--- src/rtl/alu_seq_pkg.sv ---
// Shared opcode encodings, FSM state type and flag bundle for the registered ALU alu_seq.
// The optional multiply path is controlled by the ALU_MUL_EN macro.
package alu_seq_pkg;

  localparam logic [2:0] OPC_NEG = 3'b000;  // ~A + 1
  localparam logic [2:0] OPC_INC = 3'b001;  // A + 1
  localparam logic [2:0] OPC_ADC = 3'b010;  // A + B + C
  localparam logic [2:0] OPC_ADH = 3'b011;  // A + (B >> 1)
  localparam logic [2:0] OPC_AND = 3'b100;
  localparam logic [2:0] OPC_OR  = 3'b101;
  localparam logic [2:0] OPC_CAT = 3'b110;  // {A.lo, B.lo}
  localparam logic [2:0] OPC_MUL = 3'b111;

  typedef enum logic [1:0] {
    S_IDLE = 2'd0,
    S_MUL  = 2'd1,
    S_DONE = 2'd2
  } state_e;

  typedef struct packed {
    logic zer;
    logic neg;
    logic cry;
    logic ovf;
  } flags_t;

  // Two's-complement overflow of a + b: equal operand signs, different result sign.
  function automatic logic add_ovf(input logic a_msb, input logic b_msb, input logic s_msb);
    return (a_msb == b_msb) && (s_msb != a_msb);
  endfunction

endpackage

--- src/rtl/alu_shift_add_mul.sv ---
// Iterative shift-add multiplier returning the low WIDTH bits of A*B after exactly WIDTH steps.
// Only compiled when ALU_MUL_EN is defined.
`ifdef ALU_MUL_EN
module alu_shift_add_mul #(
  parameter int WIDTH = 16
) (
  input  logic             clk,
  input  logic             rst_n,
  input  logic             start_i,
  input  logic [WIDTH-1:0] a_i,
  input  logic [WIDTH-1:0] b_i,
  output logic             busy_o,
  output logic             done_o,
  output logic [WIDTH-1:0] product_o
);

  localparam int CNT_W = $clog2(WIDTH) + 1;
  localparam logic [CNT_W-1:0] LAST_STEP = CNT_W'(WIDTH - 1);

  logic [WIDTH-1:0] mcand_q;
  logic [WIDTH-1:0] mplier_q;
  logic [WIDTH-1:0] acc_q;
  logic [WIDTH-1:0] acc_d;
  logic [CNT_W-1:0] cnt_q;
  logic             busy_q;

  // The final step's sum is offered combinationally so the caller can register it on the same edge.
  assign acc_d     = acc_q + (mplier_q[0] ? mcand_q : '0);
  assign busy_o    = busy_q;
  assign done_o    = busy_q && (cnt_q == LAST_STEP);
  assign product_o = acc_d;

  // NOTE: non-blocking assignments for every flop so all registers update from pre-edge values.
  always_ff @(posedge clk) begin
    if (!rst_n) begin
      busy_q <= 1'b0;
      cnt_q  <= '0;
    end else if (start_i) begin
      busy_q <= 1'b1;
      cnt_q  <= '0;
    end else if (busy_q) begin
      cnt_q <= cnt_q + CNT_W'(1);
      if (cnt_q == LAST_STEP) begin
        busy_q <= 1'b0;
      end
    end
  end

  // NOTE: datapath registers carry no reset; start_i always reloads them before busy_o qualifies them.
  always_ff @(posedge clk) begin
    if (start_i) begin
      mcand_q  <= a_i;
      mplier_q <= b_i;
      acc_q    <= '0;
    end else if (busy_q) begin
      acc_q    <= acc_d;
      mcand_q  <= mcand_q << 1;
      mplier_q <= mplier_q >> 1;
    end
  end

endmodule
`endif

--- src/rtl/alu_seq.sv ---
// Registered WIDTH-bit ALU with valid/ready on both sides and carry/overflow flags.
// Define ALU_MUL_EN to build the multi-cycle shift-add multiply for opcode 111.
module alu_seq
  import alu_seq_pkg::*;
#(
  parameter int WIDTH = 16
) (
  input  logic             clk,
  input  logic             rst_n,
  input  logic             in_valid,
  output logic             in_ready,
  input  logic [WIDTH-1:0] inA,
  input  logic [WIDTH-1:0] inB,
  input  logic             inC,
  input  logic [2:0]       opc,
  output logic             out_valid,
  input  logic             out_ready,
  output logic [WIDTH-1:0] outW,
  output logic             zer,
  output logic             neg,
  output logic             cry,
  output logic             ovf
);

  localparam int HALF = WIDTH / 2;

  state_e           state_q, state_d;
  logic             out_valid_q;
  logic [WIDTH-1:0] outw_q;
  flags_t           flags_q;

  logic             accept;
  logic             load;
  logic [WIDTH-1:0] wb_w;
  flags_t           wb_f;

  logic [WIDTH-1:0] add_a, add_b;
  logic             add_c;
  logic [WIDTH:0]   sum;
  logic [WIDTH-1:0] res;
  flags_t           res_f;

`ifdef ALU_MUL_EN
  logic             mul_start;
  logic             mul_busy;
  logic             mul_done;
  logic [WIDTH-1:0] mul_prod;
`endif

  // All four arithmetic opcodes share one WIDTH+1-bit adder.
  // NOTE: every always_comb output gets a default first so no path can infer a latch.
  always_comb begin
    add_a = inA;
    add_b = '0;
    add_c = 1'b0;
    unique case (opc)
      OPC_NEG: begin
        add_a = ~inA;
        add_c = 1'b1;
      end
      OPC_INC: add_c = 1'b1;
      OPC_ADC: begin
        add_b = inB;
        add_c = inC;
      end
      OPC_ADH: add_b = inB >> 1;
      default: ;
    endcase
  end

  assign sum = {1'b0, add_a} + {1'b0, add_b} + {{WIDTH{1'b0}}, add_c};

  always_comb begin
    res       = '0;
    res_f.cry = 1'b0;
    res_f.ovf = 1'b0;
    unique case (opc)
      OPC_NEG: begin
        res       = sum[WIDTH-1:0];
        res_f.cry = sum[WIDTH];
      end
      OPC_INC, OPC_ADC, OPC_ADH: begin
        res       = sum[WIDTH-1:0];
        res_f.cry = sum[WIDTH];
        res_f.ovf = add_ovf(add_a[WIDTH-1], add_b[WIDTH-1], sum[WIDTH-1]);
      end
      OPC_AND: res = inA & inB;
      OPC_OR:  res = inA | inB;
      OPC_CAT: res = {inA[HALF-1:0], inB[HALF-1:0]};
      default: res = '0;  // multiply without the multiplier built
    endcase
    res_f.zer = (res == '0);
    res_f.neg = res[WIDTH-1];
  end

`ifdef ALU_MUL_EN
  alu_shift_add_mul #(
    .WIDTH(WIDTH)
  ) u_mul (
    .clk      (clk),
    .rst_n    (rst_n),
    .start_i  (mul_start),
    .a_i      (inA),
    .b_i      (inB),
    .busy_o   (mul_busy),
    .done_o   (mul_done),
    .product_o(mul_prod)
  );
`endif

  assign in_ready = rst_n && ((state_q == S_IDLE) || ((state_q == S_DONE) && out_ready));
  assign accept   = in_valid && in_ready;

  always_comb begin
    state_d = state_q;
    load    = 1'b0;
    wb_w    = res;
    wb_f    = res_f;
`ifdef ALU_MUL_EN
    mul_start = 1'b0;
`endif
    unique case (state_q)
      S_IDLE, S_DONE: begin
        if (accept) begin
`ifdef ALU_MUL_EN
          if (opc == OPC_MUL) begin
            state_d   = S_MUL;
            mul_start = 1'b1;
          end else begin
            state_d = S_DONE;
            load    = 1'b1;
          end
`else
          state_d = S_DONE;
          load    = 1'b1;
`endif
        end else if ((state_q == S_DONE) && out_ready) begin
          state_d = S_IDLE;
        end
      end
`ifdef ALU_MUL_EN
      S_MUL: begin
        if (mul_done) begin
          state_d   = S_DONE;
          load      = 1'b1;
          wb_w      = mul_prod;
          wb_f.zer  = (mul_prod == '0);
          wb_f.neg  = mul_prod[WIDTH-1];
          wb_f.cry  = 1'b0;
          wb_f.ovf  = 1'b0;
        end else if (!mul_busy) begin
          state_d = S_IDLE;  // multiplier lost its operation; never present a partial result
        end
      end
`endif
      default: state_d = S_IDLE;
    endcase
  end

  always_ff @(posedge clk) begin
    if (!rst_n) begin
      state_q     <= S_IDLE;
      out_valid_q <= 1'b0;
      outw_q      <= '0;
      flags_q     <= '0;
    end else begin
      state_q     <= state_d;
      out_valid_q <= (state_d == S_DONE);
      if (load) begin
        outw_q  <= wb_w;
        flags_q <= wb_f;
      end
    end
  end

  assign out_valid = out_valid_q;
  assign outW      = outw_q;
  assign zer       = flags_q.zer;
  assign neg       = flags_q.neg;
  assign cry       = flags_q.cry;
  assign ovf       = flags_q.ovf;

endmodule

--- config.mk ---
export PLATFORM = asap7
export DESIGN_NAME = alu_seq
export DESIGN_NICKNAME = d
export VERILOG_FILES = /design/src/rtl/alu_seq_pkg.sv /design/src/rtl/alu_shift_add_mul.sv /design/src/rtl/alu_seq.sv
export SDC_FILE = /design/constraint.sdc
export NUM_CORES = 1
export LEC_CHECK = 0
export ABC_AREA = 1
export ABC_CLOCK_PERIOD_IN_PS = 1400
export BUFFER_PORTS_ARGS = -buffer_cell BUFx2_ASAP7_75t_R
export CORE_ASPECT_RATIO = 1.25
export CORE_MARGIN = 1.2
export CORE_UTILIZATION = 54
export CORNER = TC
export CTS_BUF_LIST = BUFx4_ASAP7_75t_R BUFx8_ASAP7_75t_R
export CTS_CLUSTER_DIAMETER = 50
export DETAILED_ROUTE_END_ITERATION = 7
export HOLD_SLACK_MARGIN = 10.0
export MAX_ROUTING_LAYER = M5
export PLACE_DENSITY = 0.9
export SYNTH_ARGS = -nofsm -noshare
export SYNTH_HDL_FRONTEND = slang
export SYNTH_HIERARCHICAL = 1
export SYNTH_MINIMUM_KEEP_SIZE = 0
export SYNTH_SLANG_ARGS = --single-unit
--- constraint.sdc ---
# times in ps, capacitances in fF
create_clock -name clk -period 1400 [get_ports clk]
set_input_delay 280 -clock clk [delete_from_list [all_inputs] [get_ports clk]]
set_output_delay 280 -clock clk [all_outputs]
set_load 1 [all_outputs]
-- Yosys cells after proc, flatten, opt, wreduce, memory -nomap -nowiden
Cells that the tools add are included.
- add/sub/neg operators: 2
- eq/ne operators: 10
- mux-type cells: 11
- bitwise gates (word level): 3
- reductions and logical operators: 12
- operators by type and width (kind ; count):
    $pmux W16 S4 ; 1
    $pmux W16 S2 ; 1
    $add A16 B16 Y17 ; 1
    $add A17 B1 Y17 ; 1
    $and A16 B16 Y16 ; 1
    $logic_not A16 Y1 ; 1
    $mux W16 ; 1
    $not A16 Y16 ; 1
    $or A16 B16 Y16 ; 1
    $eq A3 B3 Y1 const B ; 3
    $eq A3 B2 Y1 const B ; 2
    $mux W2 ; 3
    $eq A2 B2 Y1 const B ; 2
    $logic_and A1 B1 Y1 ; 4
    $mux W1 ; 4
    $reduce_or A2 Y1 ; 2
    $reduce_or A4 Y1 ; 1
    $eq A3 B1 Y1 const B ; 1
    $logic_not A3 Y1 ; 1
    $reduce_or A3 Y1 ; 1
    $logic_not A2 Y1 ; 1
    $pmux W1 S2 ; 1
    $eq A1 B1 Y1 ; 1
    $logic_or A1 B1 Y1 ; 1
    $ne A1 B1 Y1 ; 1
- register bits: 23
- output and inout bits: 22
- logic and storage cells: 45

-- Logic depth before layout (Yosys ltp)
Gate-level depths: netlist of the first run.
- depth in word-level cells: 8
- mapped depth: 17
- depth with buffers taken out: 17

-- Least setup slack after synthesis of the first run
Ideal clock, no wire load.
- path type: input to register
- start: input port opc[2]
- end: register flags_q (netlist bit zer)
- library setup time: 20.8 ps
- data arrival time: 652.9 ps
- data required time: 1379.2 ps
- slack: 726.3 ps
- cell stages on the path: 17
- cells stage by stage: INVx2 -> NAND2x2 -> BUFx12f -> XOR2x2 -> FAx1 -> FAx1 -> INVx1 -> MAJx2 -> AOI21x1 -> INVx1 -> NAND2x1 -> NAND2x1 -> XOR2x2 -> OAI21x1 -> NOR2x1 -> NAND3x1 -> OAI21x1
- word-level cells in the longest chain between the ends: 6
- elaborated cells on any way between the ends: 16
- those cells by class: 2 x add/sub; 6 x eq/ne; 4 x mux; 4 x reduce/logical
- ends and longest elaborated chain (what ; line ; source):
    start, declared ; alu_seq.sv:15 ; input logic [2:0] opc,
    $eq A3 B2 Y1, or another cell as far along ; alu_seq.sv:56, alu_seq.sv:77 ;
    $pmux W16 S2, or another cell as far along ; alu_seq.sv:56 ; unique case (opc)
    $add A16 B16 Y17 / $pmux W1 S2 (equally long branches) ; alu_seq.sv:71, alu_seq.sv:56 ;
    $add A17 B1 Y17 ; alu_seq.sv:71 ; assign sum = {1'b0, add_a} + {1'b0, add_b} + {{WIDTH{1'b0}}, add_c};
    $pmux W16 S4 * ; alu_seq.sv:77 ; unique case (opc)
    $logic_not A16 Y1 * ; alu_seq.sv:92 ; res_f.zer = (res == '0);
    end signal, assigned ; alu_seq.sv:171 ; flags_q <= wb_f;
    end, declared ; alu_seq.sv:30 ; flags_t flags_q;
Every way passes the cells marked *; elsewhere a longest branch is shown, timed or not.
A chain may end at the register's enable or synchronous reset.

-- Worst setup path in the final report of the first run
Same ends and word-level chain as after synthesis.

==> results.cfg, run 1 <==
[outcome]
outcome = complete, no violations

[layout]
fillers = 429
multi_input_area_um2 = 37.27
final_core_util = 0.6297
layoutNonFillerInstCount = 570
final_layout_size_suffix_gt1_frac = 0.3036
synthToLayoutAreaGrowth_pct = 12.55
regArea_um2 = 5.832
fin_nets = 537
n_antenna_cell = 0

[floorplanning]
io_pins = 62
rows = 38
die_y_um = 12.91
fp.dieArea_um2 = 139.6
die_x_um = 10.81
core_area_um2 = 85.32
start_util = 0.5595

[min_path]
min_path_type = flip-flop to flip-flop
hp-start = outW[1]
hold_path_depth = 1
min_to = outW[1]

[placed_design]
portBuffers = 61
post-dp-hpwl_um = 885.3
place_congestion = 0.6186
dp.cells = 566

[synth]
postSynthAreaPerCell_um2 = 0.1082
yosysUniqueCellTypes = 33
syn_area_um2 = 47.74
seq_area_frac_synth = 0.1222
synth_nets = 483
yosysTopAreaCellShare = 0.1222
syn-instance-count = 441
yosys_warnings = 32
yosysTopAreaCell = DFFHQNx1
ys_ff_latch = 20
yosys-top-cells-area = DFFHQNx1, NAND2x1, OAI21x1, NOR2x1, AOI21x1

[route]
wl_m4_um = 92
drtIter0Drc = 60
drc_errors = 0
totalWireLength_mm = 1.012
drt-m2-wl_um = 335
wl_m3_um = 553
ant_nets = 0
wl_per_cell_um = 1.775
top_layer = M5
vias_per_cell = 6.637
vias = 3783
drtPass1Iterations = 4

[sta]
hold_viol = 0
maxSlewViolCount = 0
tightest_slew_ps = 142.5
period_minus_slack_ps = 793.1
fin_skew_ps = 2.500
rsz0062_at_grt = false
max_freq_mhz = 1261
setup_viol = 0
relSlewSlack = 0.5548
worst_hold_slack_ps = 61.31
finalCritPeriodShare = 0.5665
setup_tns_ps = 0

[clocking]
cts_hold_buffers = 0
clockBufferDepth = 2
cts_setup_buffers = 0
clk_latency_ps = 52
htree_levels = 1
clk_pin_slew_ps = 21
root_buffer = BUFx4
cts_buffers = 3
ctsResizeCount = 0
cts.sink_count = 20
tritoncts = built

[worst_setup_path]
crit_arrival_ps = 833
r2r-start = state_q[1]
regToRegSetupSlack_ps = 1043
rr_endpoint = zer
reg2reg_depth = 13
cp_max_fo = 21
end_kind = flip-flop
required_ps = 1440
cp-start-kind = primary input
crit_type = primary input to flip-flop

[grt]
grt_pass1_wl_mm = 1.654
grt_pass1_vias = 3734
grt_max_degree = 22
overflow = 0
gr-usage-all-layers = 0.1169

[pwr]
ir_worst_vdd_v = 0.0004152
leakage_uw = 0.04267
p_per_area_nw_per_um2 = 1387
total_power_uw = 74.51

[run]
cap_violations = 0
## flip-flops by register name, indices dropped and copies added, names as in the netlist
signal and flops:
outW 16, cry 1, ovf 1, state_q 1, zer 1
## routing by layer
layer | up-vias | track usage
M2 | 1998 | 0.1837
M5 | 0 | 0.01875
M1 | 1524 | -
M4 | 35 | 0.01276
M6 | 0 | -
M7 | - | -
M3 | 226 | 0.2119
## worst max-delay path, stage by stage
cell and delay, ps:
BUFx2 62, INVx2 69, NAND2x2 82, XOR2x2 45, FAx1 41, FAx1 44
INVx1 21, MAJx2 29, AOI21x1 16, OAI21x1 29, NAND2x2 15, NAND2x2 15
AND2x2 24, OAI21x1 12, NOR2x1 16, NAND3x1 12, OAI21x1 12
## final cells by class
| class | count | share of cell area |
|---|---|---|
| inverters | 77 | 0.06486 |
| clock buffers | 4 | 0.008955 |
| well taps | 76 | 0.04125 |
| repair buffers | 61 | 0.08277 |
| flip-flops and latches | 20 | 0.1085 |
| multi-input cells | 332 | 0.6936 |
## kinds of logic after synthesis
kind of cell             share of synthesized area
AND/OR/NAND/NOR                             0.3152
flip-flops                                  0.1222
buffers and inverters                      0.09713
AO/OA/AOI/OAI                               0.3186
XOR/XNOR                                    0.1329
adder cells (fa/ha/maj)                    0.01405
## synthesized netlist by cell type (all sizes together)
cell type,number
AND2,18
AND3,3
AO21,37
AO32,14
AOI21,29
AOI211,2
AOI22,8
BUF,12
DFFHQN,20
FA,2
INV,77
MAJ,2
NAND2,65
NAND3,7
NOR2,48
NOR3,5
OA21,4
OA211,4
OAI21,39
OR2,2
OR3,4
XNOR2,16
XOR2,23
## report_power, final
group | leakage (µW) | switching [µW] | internal (µW)
Combinational | 0.0376 | 25.7 | 18.0
Clock | 0.000597 | 5.10 | 6.27
Sequential | 0.00448 | 0.461 | 18.9
Total | 0.0427 | 31.3 | 43.2
## worst max path at each step
stage               cells past startpoint    from  slack, ps   to
floorplan                              17  opc[2]        726  zer
global placement                       17  opc[2]        560  zer
detailed placement                     17  opc[2]        547  zer
CTS                                    17  opc[2]        607  zer
global route                           17  opc[2]        581  zer
finish                                 17  opc[2]        607  zer
## cells in the final DEF (no fill, tap or decap), drive strengths merged
cell type	n
NOR3	5
AO32	14
AOI22	8
OR3	4
DFFHQN	20
AOI211	2
FA	2
OR2	2
NAND3	7
NOR2	48
AOI21	29
OA21	4
AND3	3
AO21	37
AND2	18
XOR2	23
INV	77
OA211	4
BUF	65
OAI21	39
MAJ	2
NAND2	65
XNOR2	16
## stage by stage
step / setup slack [ps] / cell area (µm²)
after detailed placement: 546.6 / 53.25
after floorplan: 726.3 / 47.73
after CTS: 606.7 / 53.73
final: 606.9 / 53.73
after global routing: 580.8 / 53.73
after global placement: 559.6 / 53.25
(Power assumes the default switching activity.)
==> run 2: changes to the inputs <==
--- a/config.mk
+++ b/config.mk
@@ -5,8 +5,8 @@
 export SDC_FILE = /design/constraint.sdc
 export NUM_CORES = 1
 export LEC_CHECK = 0
-export ABC_AREA = 1
-export ABC_CLOCK_PERIOD_IN_PS = 1400
+export ABC_AREA = 0
+export ABC_CLOCK_PERIOD_IN_PS = 730
 export BUFFER_PORTS_ARGS = -buffer_cell BUFx2_ASAP7_75t_R
 export CORE_ASPECT_RATIO = 1.25
 export CORE_MARGIN = 1.2
==> constraint.sdc (replaced) <==
# times in ps, capacitances in fF
create_clock -name clk -period 730 [get_ports clk]
set_input_delay 146 -clock clk [delete_from_list [all_inputs] [get_ports clk]]
set_output_delay 146 -clock clk [all_outputs]
set_load 1 [all_outputs]
==> run 2 against run 1 <==
Flip-flop and latch count stayed put. First-iteration DRC count is 40% higher. Clock skew is 0.64 ps higher. Core utilization is 1.5 points lower. Area after synthesis is 7.2% higher. Via count is 16% higher. Synthesized cell count is 4.5% higher. Cell count is 1.8% higher.
==> results.cfg, run 2 <==
[sta]
period_minus_slack_ps = 617.5
finalCritPeriodShare = 0.8459
hold_viol = 0
relSlewSlack = 0.4547
maxSlewViolCount = 0
setup_tns_ps = 0
max_freq_mhz = 1619
setup_viol = 0
fin_skew_ps = 3.144
tightest_slew_ps = 174.5
rsz0062_at_grt = false

[worst_setup_path]
crit_arrival_ps = 658
cpPeakStageDelay_ps = 50
end_kind = flip-flop
cp_max_fo = 26
cp-start-kind = primary input
cp_cell_sequence = BUFx2, INVx3, AO21x1, NAND2x1, FAx1, FAx1, INVx1, AND3x2, NOR3x1, OR4x1, AND2x2, XNOR2x1, AOI21x1, AND4x1, AND4x1, AO32x2
crit_slowest_cell = OR4x1
required_ps = 770
crit_type = primary input to flip-flop

[clocking]
cts_buffers = 3
clk_pin_slew_ps = 22
clockBufferDepth = 2
ctsResizeCount = 0
clk_latency_ps = 53
cts.sink_count = 20
tritoncts = built
htree_levels = 1
cts_setup_buffers = 0
root_buffer = BUFx4
cts_hold_buffers = 0

[synth]
yosysTopAreaCell = DFFHQNx1
synthFlopType = DFFHQNx1
synth_most_common_cell = INVx1
synth_nets = 503
syn-instance-count = 461
yosys-top-cells-area = DFFHQNx1, AO21x1, OA21x2, NAND2x1, XNOR2x2
yosysUniqueCellTypes = 45
yosysTopAreaCellShare = 0.1140
ys_ff_latch = 20
synth_common_cells = INVx1, AO21x1, NAND2x1, OA21x2, AND2x2
syn_area_um2 = 51.18
yosys_warnings = 32
postSynthAreaPerCell_um2 = 0.1110
synthArstFlopShare = 0
seq_area_frac_synth = 0.1140

[pwr]
ir_worst_vdd_v = 0.0007965
internal_power_uw = 81.36
p_per_area_nw_per_um2 = 2395
leakage_uw = 0.04504
power_switching_uw = 52.47
comb_power_share = 0.582
switching_share = 0.3919
power_frac_clock = 0.137
p_seq_frac = 0.281

[outcome]
outcome = complete, no violations

[floorplanning]
start_util = 0.5625
fp.dieArea_um2 = 147.5
die_y_um = 13.28
core_area_um2 = 90.98
die_x_um = 11.11
io_pins = 62
rows = 39

[grt]
grt_pass1_wl_mm = 1.849
gr-usage-all-layers = 0.1192
grt_pass1_vias = 4047
grt_max_degree = 34
overflow = 0

[placed_design]
post-dp-hpwl_um = 931.5
placed_area_um2 = 55.52
portBuffers = 61
dp.cells = 576
place_congestion = 0.6079

[layout]
synthToLayoutAreaGrowth_pct = 9.230
fin_area_um2 = 55.90
final_layout_size_suffix_gt1_frac = 0.4303
n_antenna_cell = 0
final_common_cell = BUFx2
final_cell_mix = BUFx2, INVx1, AO21x1, NAND2x1, OA21x2
largest_reg_flops = 16
layoutNonFillerInstCount = 580
final_core_util = 0.6144
fin_nets = 545

[route]
wl_m4_um = 110
drtIter0Drc = 84
wl_m3_um = 589
totalWireLength_mm = 1.135
ant_nets = 0
drtPass1Iterations = 4
drt-m2-wl_um = 405
wl_per_cell_um = 1.957
drc_errors = 0
vias = 4382
vias_per_cell = 7.555

[run]
cap_violations = 0

[min_path]
min_path_type = flip-flop to flip-flop
## run 2: changes by cell type in the layout (fill, tap and decap cells not counted), sizes merged, moves of 13 or more
cell | previous run | this run
NOR2 | 48 | 10
OR3 | 4 | 22
AND3 | 3 | 22
NAND2 | 65 | 36
XOR2 | 23 | 2
AOI21 | 29 | 11
AND4 | 0 | 13
OA21 | 4 | 35
OAI21 | 39 | 14
INV | 77 | 48
AND2 | 18 | 35
## run 2: path summary, 6_finish.rpt
path | endpoint | startpoint | slack, ps | depth (start not counted)
worst max-delay path | zer | opc[0] | 113 | 16
worst min-delay path | outW[13] | outW[13] | 52 | 1
worst max register to register | zer | state_q[1] | 355 | 10
worst min register to register | outW[13] | outW[13] | 52 | 1
## run 2: metrics by stage
stage | power, µW | setup slack (ps) | hold WS (ps)
finish | 133.9 | 112.5 | 52.40
CTS | 133.5 | 119.5 | 52.94
global route | 138.1 | 102.1 | 53.68
global placement | 115.0 | 69.87 | 52.04
detailed placement | 116.3 | 59.70 | 52.97
floorplan | 103.4 | 43.02 | 50.69
## run 2: area by class of cell
type                    instances  area, µm²
fillers                       469      35.08
well taps                      78      2.274
flip-flops and latches         20      5.832
inverters                      47      2.085
multi-input cells             362      40.18
clock inverters                 1    0.07290
clock buffers                   3     0.3062
repair buffers                 69      5.147
## run 2: critical path, delay by kind of cell
family,cells,cell delay (ps)
adder cells (fa/ha/maj),2,83
AND/OR/NAND/NOR,7,222
buffers and inverters,3,105
AO/OA/AOI/OAI,3,71
XOR/XNOR,1,21
## run 2: cell families (layout without fill, tap and decap cells)
family          Yosys count  count (layout)  synth area share
buf+inv                  79             120            0.1009
flops                    20              20            0.1140
fa+ha+maj                14              14           0.03875
simple gates            162             162            0.3023
compound gates          161             161            0.3647
xor+xnor                 25              25           0.07949
## run 2: layer usage
| metal | GRT usage | part of all wire |
|---|---|---|
| M2 | 0.2087 | 0.36 |
| M4 | 0.008967 | 0.097 |
| M5 | 0.01688 | 0.026 |
| M7 | - | 0 |
| M3 | 0.2022 | 0.52 |
| M6 | - | 0 |
## run 2: power by group through the flow
stage,combinational (µW),clock [µW],sequential [µW]
3_5_place_dp,77.3,0,39.0
2_1_floorplan,64.6,0,38.8
3_3_place_gp,76.2,0,38.9
4_1_cts,77.5,18.4,37.6
5_1_grt,81.0,19.4,37.7
6_report,77.9,18.4,37.6
==> run 3: changes to the inputs <==
--- a/config.mk
+++ b/config.mk
@@ -6,7 +6,7 @@
 export NUM_CORES = 1
 export LEC_CHECK = 0
 export ABC_AREA = 0
-export ABC_CLOCK_PERIOD_IN_PS = 730
+export ABC_CLOCK_PERIOD_IN_PS = 640
 export BUFFER_PORTS_ARGS = -buffer_cell BUFx2_ASAP7_75t_R
 export CORE_ASPECT_RATIO = 1.25
 export CORE_MARGIN = 1.2
==> constraint.sdc (replaced) <==
# times in ps, capacitances in fF
create_clock -name clk -period 640 [get_ports clk]
set_input_delay 128 -clock clk [delete_from_list [all_inputs] [get_ports clk]]
set_output_delay 128 -clock clk [all_outputs]
set_load 1 [all_outputs]
==> run 3 against run 2 <==
First-iteration DRC count up 8.3%. Clock skew down 0.93 ps. Sequential share of layout area down 0.070 points. Largest power group unchanged. Flip-flop and latch count unchanged. Critical endpoint unchanged. Clock-buffer cell count unchanged. Critical path depth unchanged. Die area unchanged. Routed wire length up 3.3%. Combinational power up 15%. Cell count up 0.52%. Power up 13%. Hold slack worse by 0.070 ps. Highest routed layer unchanged.
==> results.cfg, run 3 (synthesis results as in run 2) <==
[outcome]
outcome = complete, no violations

[sta]
setup_viol = 0
maxSlewViolCount = 0
hold_viol = 0
finalCritPeriodShare = 0.8977
period_minus_slack_ps = 574.5
tightest_slew_ps = 94.09
setup_tns_ps = 0
fin_skew_ps = 2.218
rsz0062_at_grt = false
worst_hold_slack_ps = 52.33
relSlewSlack = 0.7060
max_freq_mhz = 1741

[worst_setup_path]
cp_cell_sequence = BUFx2, INVx1, AND2x4, BUFx3, AND2x2, FAx1, INVx1, AOI21x1, MAJx2, OR4x1, AND2x2, XNOR2x1, AOI21x1, AND4x1, AND4x1, AO32x2
crit_arrival_ps = 614
required_ps = 680
cp_top_family = simple AND/OR/NAND/NOR gates
reg2reg_depth = 11
cp-start-kind = primary input
cpPeakStageDelay_ps = 52
cp_max_fo = 33
crit_type = primary input to flip-flop
r2r-start = state_q[1]
regToRegSetupSlack_ps = 289
end_kind = flip-flop
cp.buffers_inverters = 4
crit_slowest_cell = OR4x1
rr_endpoint = zer

[floorplanning]
start_util = 0.5625
die_x_um = 11.11
fp.dieArea_um2 = 147.5
die_y_um = 13.28
io_pins = 62
rows = 39
core_area_um2 = 90.98

[pwr]
leakage_uw = 0.04559
p_per_area_nw_per_um2 = 2695
ir_worst_vdd_v = 0.001057

[grt]
grt_pass1_vias = 4057
gr-usage-all-layers = 0.1225
grt_max_degree = 34
overflow = 0
grt_pass1_wl_mm = 1.890

[clocking]
cts_setup_buffers = 0
clk_pin_slew_ps = 21
root_buffer = BUFx4
cts_buffers = 3
cts.sink_count = 20
cts_hold_buffers = 0
clk_latency_ps = 51
htree_levels = 1
ctsResizeCount = 0
tritoncts = built
clockBufferDepth = 2

[layout]
final_layout_size_suffix_gt1_frac = 0.4337
final_common_cell = BUFx2
fin_area_um2 = 56.28
final_cell_mix = BUFx2, INVx1, AO21x1, NAND2x1, OA21x2
synthToLayoutAreaGrowth_pct = 9.971
fillers = 524
n_antenna_cell = 0
fin_nets = 549
largest_reg_flops = 16
layoutNonFillerInstCount = 583

[placed_design]
placed_area_um2 = 55.97
portBuffers = 61
post-dp-hpwl_um = 969.8
dp.cells = 580
place_congestion = 0.6375

[route]
ant_nets = 0
wl_per_cell_um = 2.012
drc_errors = 0
vias_per_cell = 7.509
wl_m3_um = 609
wl_m4_um = 116
drtPass1Iterations = 2
drtIter0Drc = 91
totalWireLength_mm = 1.173
drt-m2-wl_um = 418
vias = 4378

[min_path]
min_path_type = flip-flop to flip-flop
hp-start = outW[15]
hold_path_depth = 1
min_to = outW[15]

[run]
cap_violations = 0
[run 3: worst max path at each step]
stage	from	to	slack, ps	cells after the start
global route	opc[0]	zer	52	16
finish	opc[2]	zer	65	16
global placement	opc[2]	zer	24	16
CTS	opc[2]	zer	68	16
floorplan	opc[0]	zer	1	19
detailed placement	opc[2]	zer	8	16
[run 3: metrics by stage]
step                power (µW)  setup WS, ps  utilization
floorplan                118.3         1.133            -
global placement         131.8         23.63       0.6152
detailed placement       133.4         8.422       0.6152
CTS                      151.1         68.50       0.6186
global route             156.4         51.68       0.6186
finish                   151.7         65.50       0.6186
[run 3: power breakdown]
group	leakage [µW]	internal, µW	switching [µW]
Sequential	0.00449	41.3	1.62
Combinational	0.0407	42.8	46.7
Clock	0.000358	8.56	10.6
Total	0.0456	92.7	59.0
[run 3: area by class of cell]
cell class | instances | area, µm² | area share
tap | 78 | 2.274 | 0.04041
multi-input combinational | 362 | 40.28 | 0.7158
sequential | 20 | 5.832 | 0.1036
timing repair buffer | 73 | 5.497 | 0.09767
inverter | 47 | 2.085 | 0.03705
clock buffer | 3 | 0.3062 | 0.005440
[run 3: routing by layer]
metal	global-route usage	up-vias	share of wire
M1	-	1717	-
M3	0.2093	267	0.52
M4	0.01033	36	0.099
M5	0.01661	0	0.024
M6	-	0	0
M2	0.2124	2358	0.36
M7	-	-	0
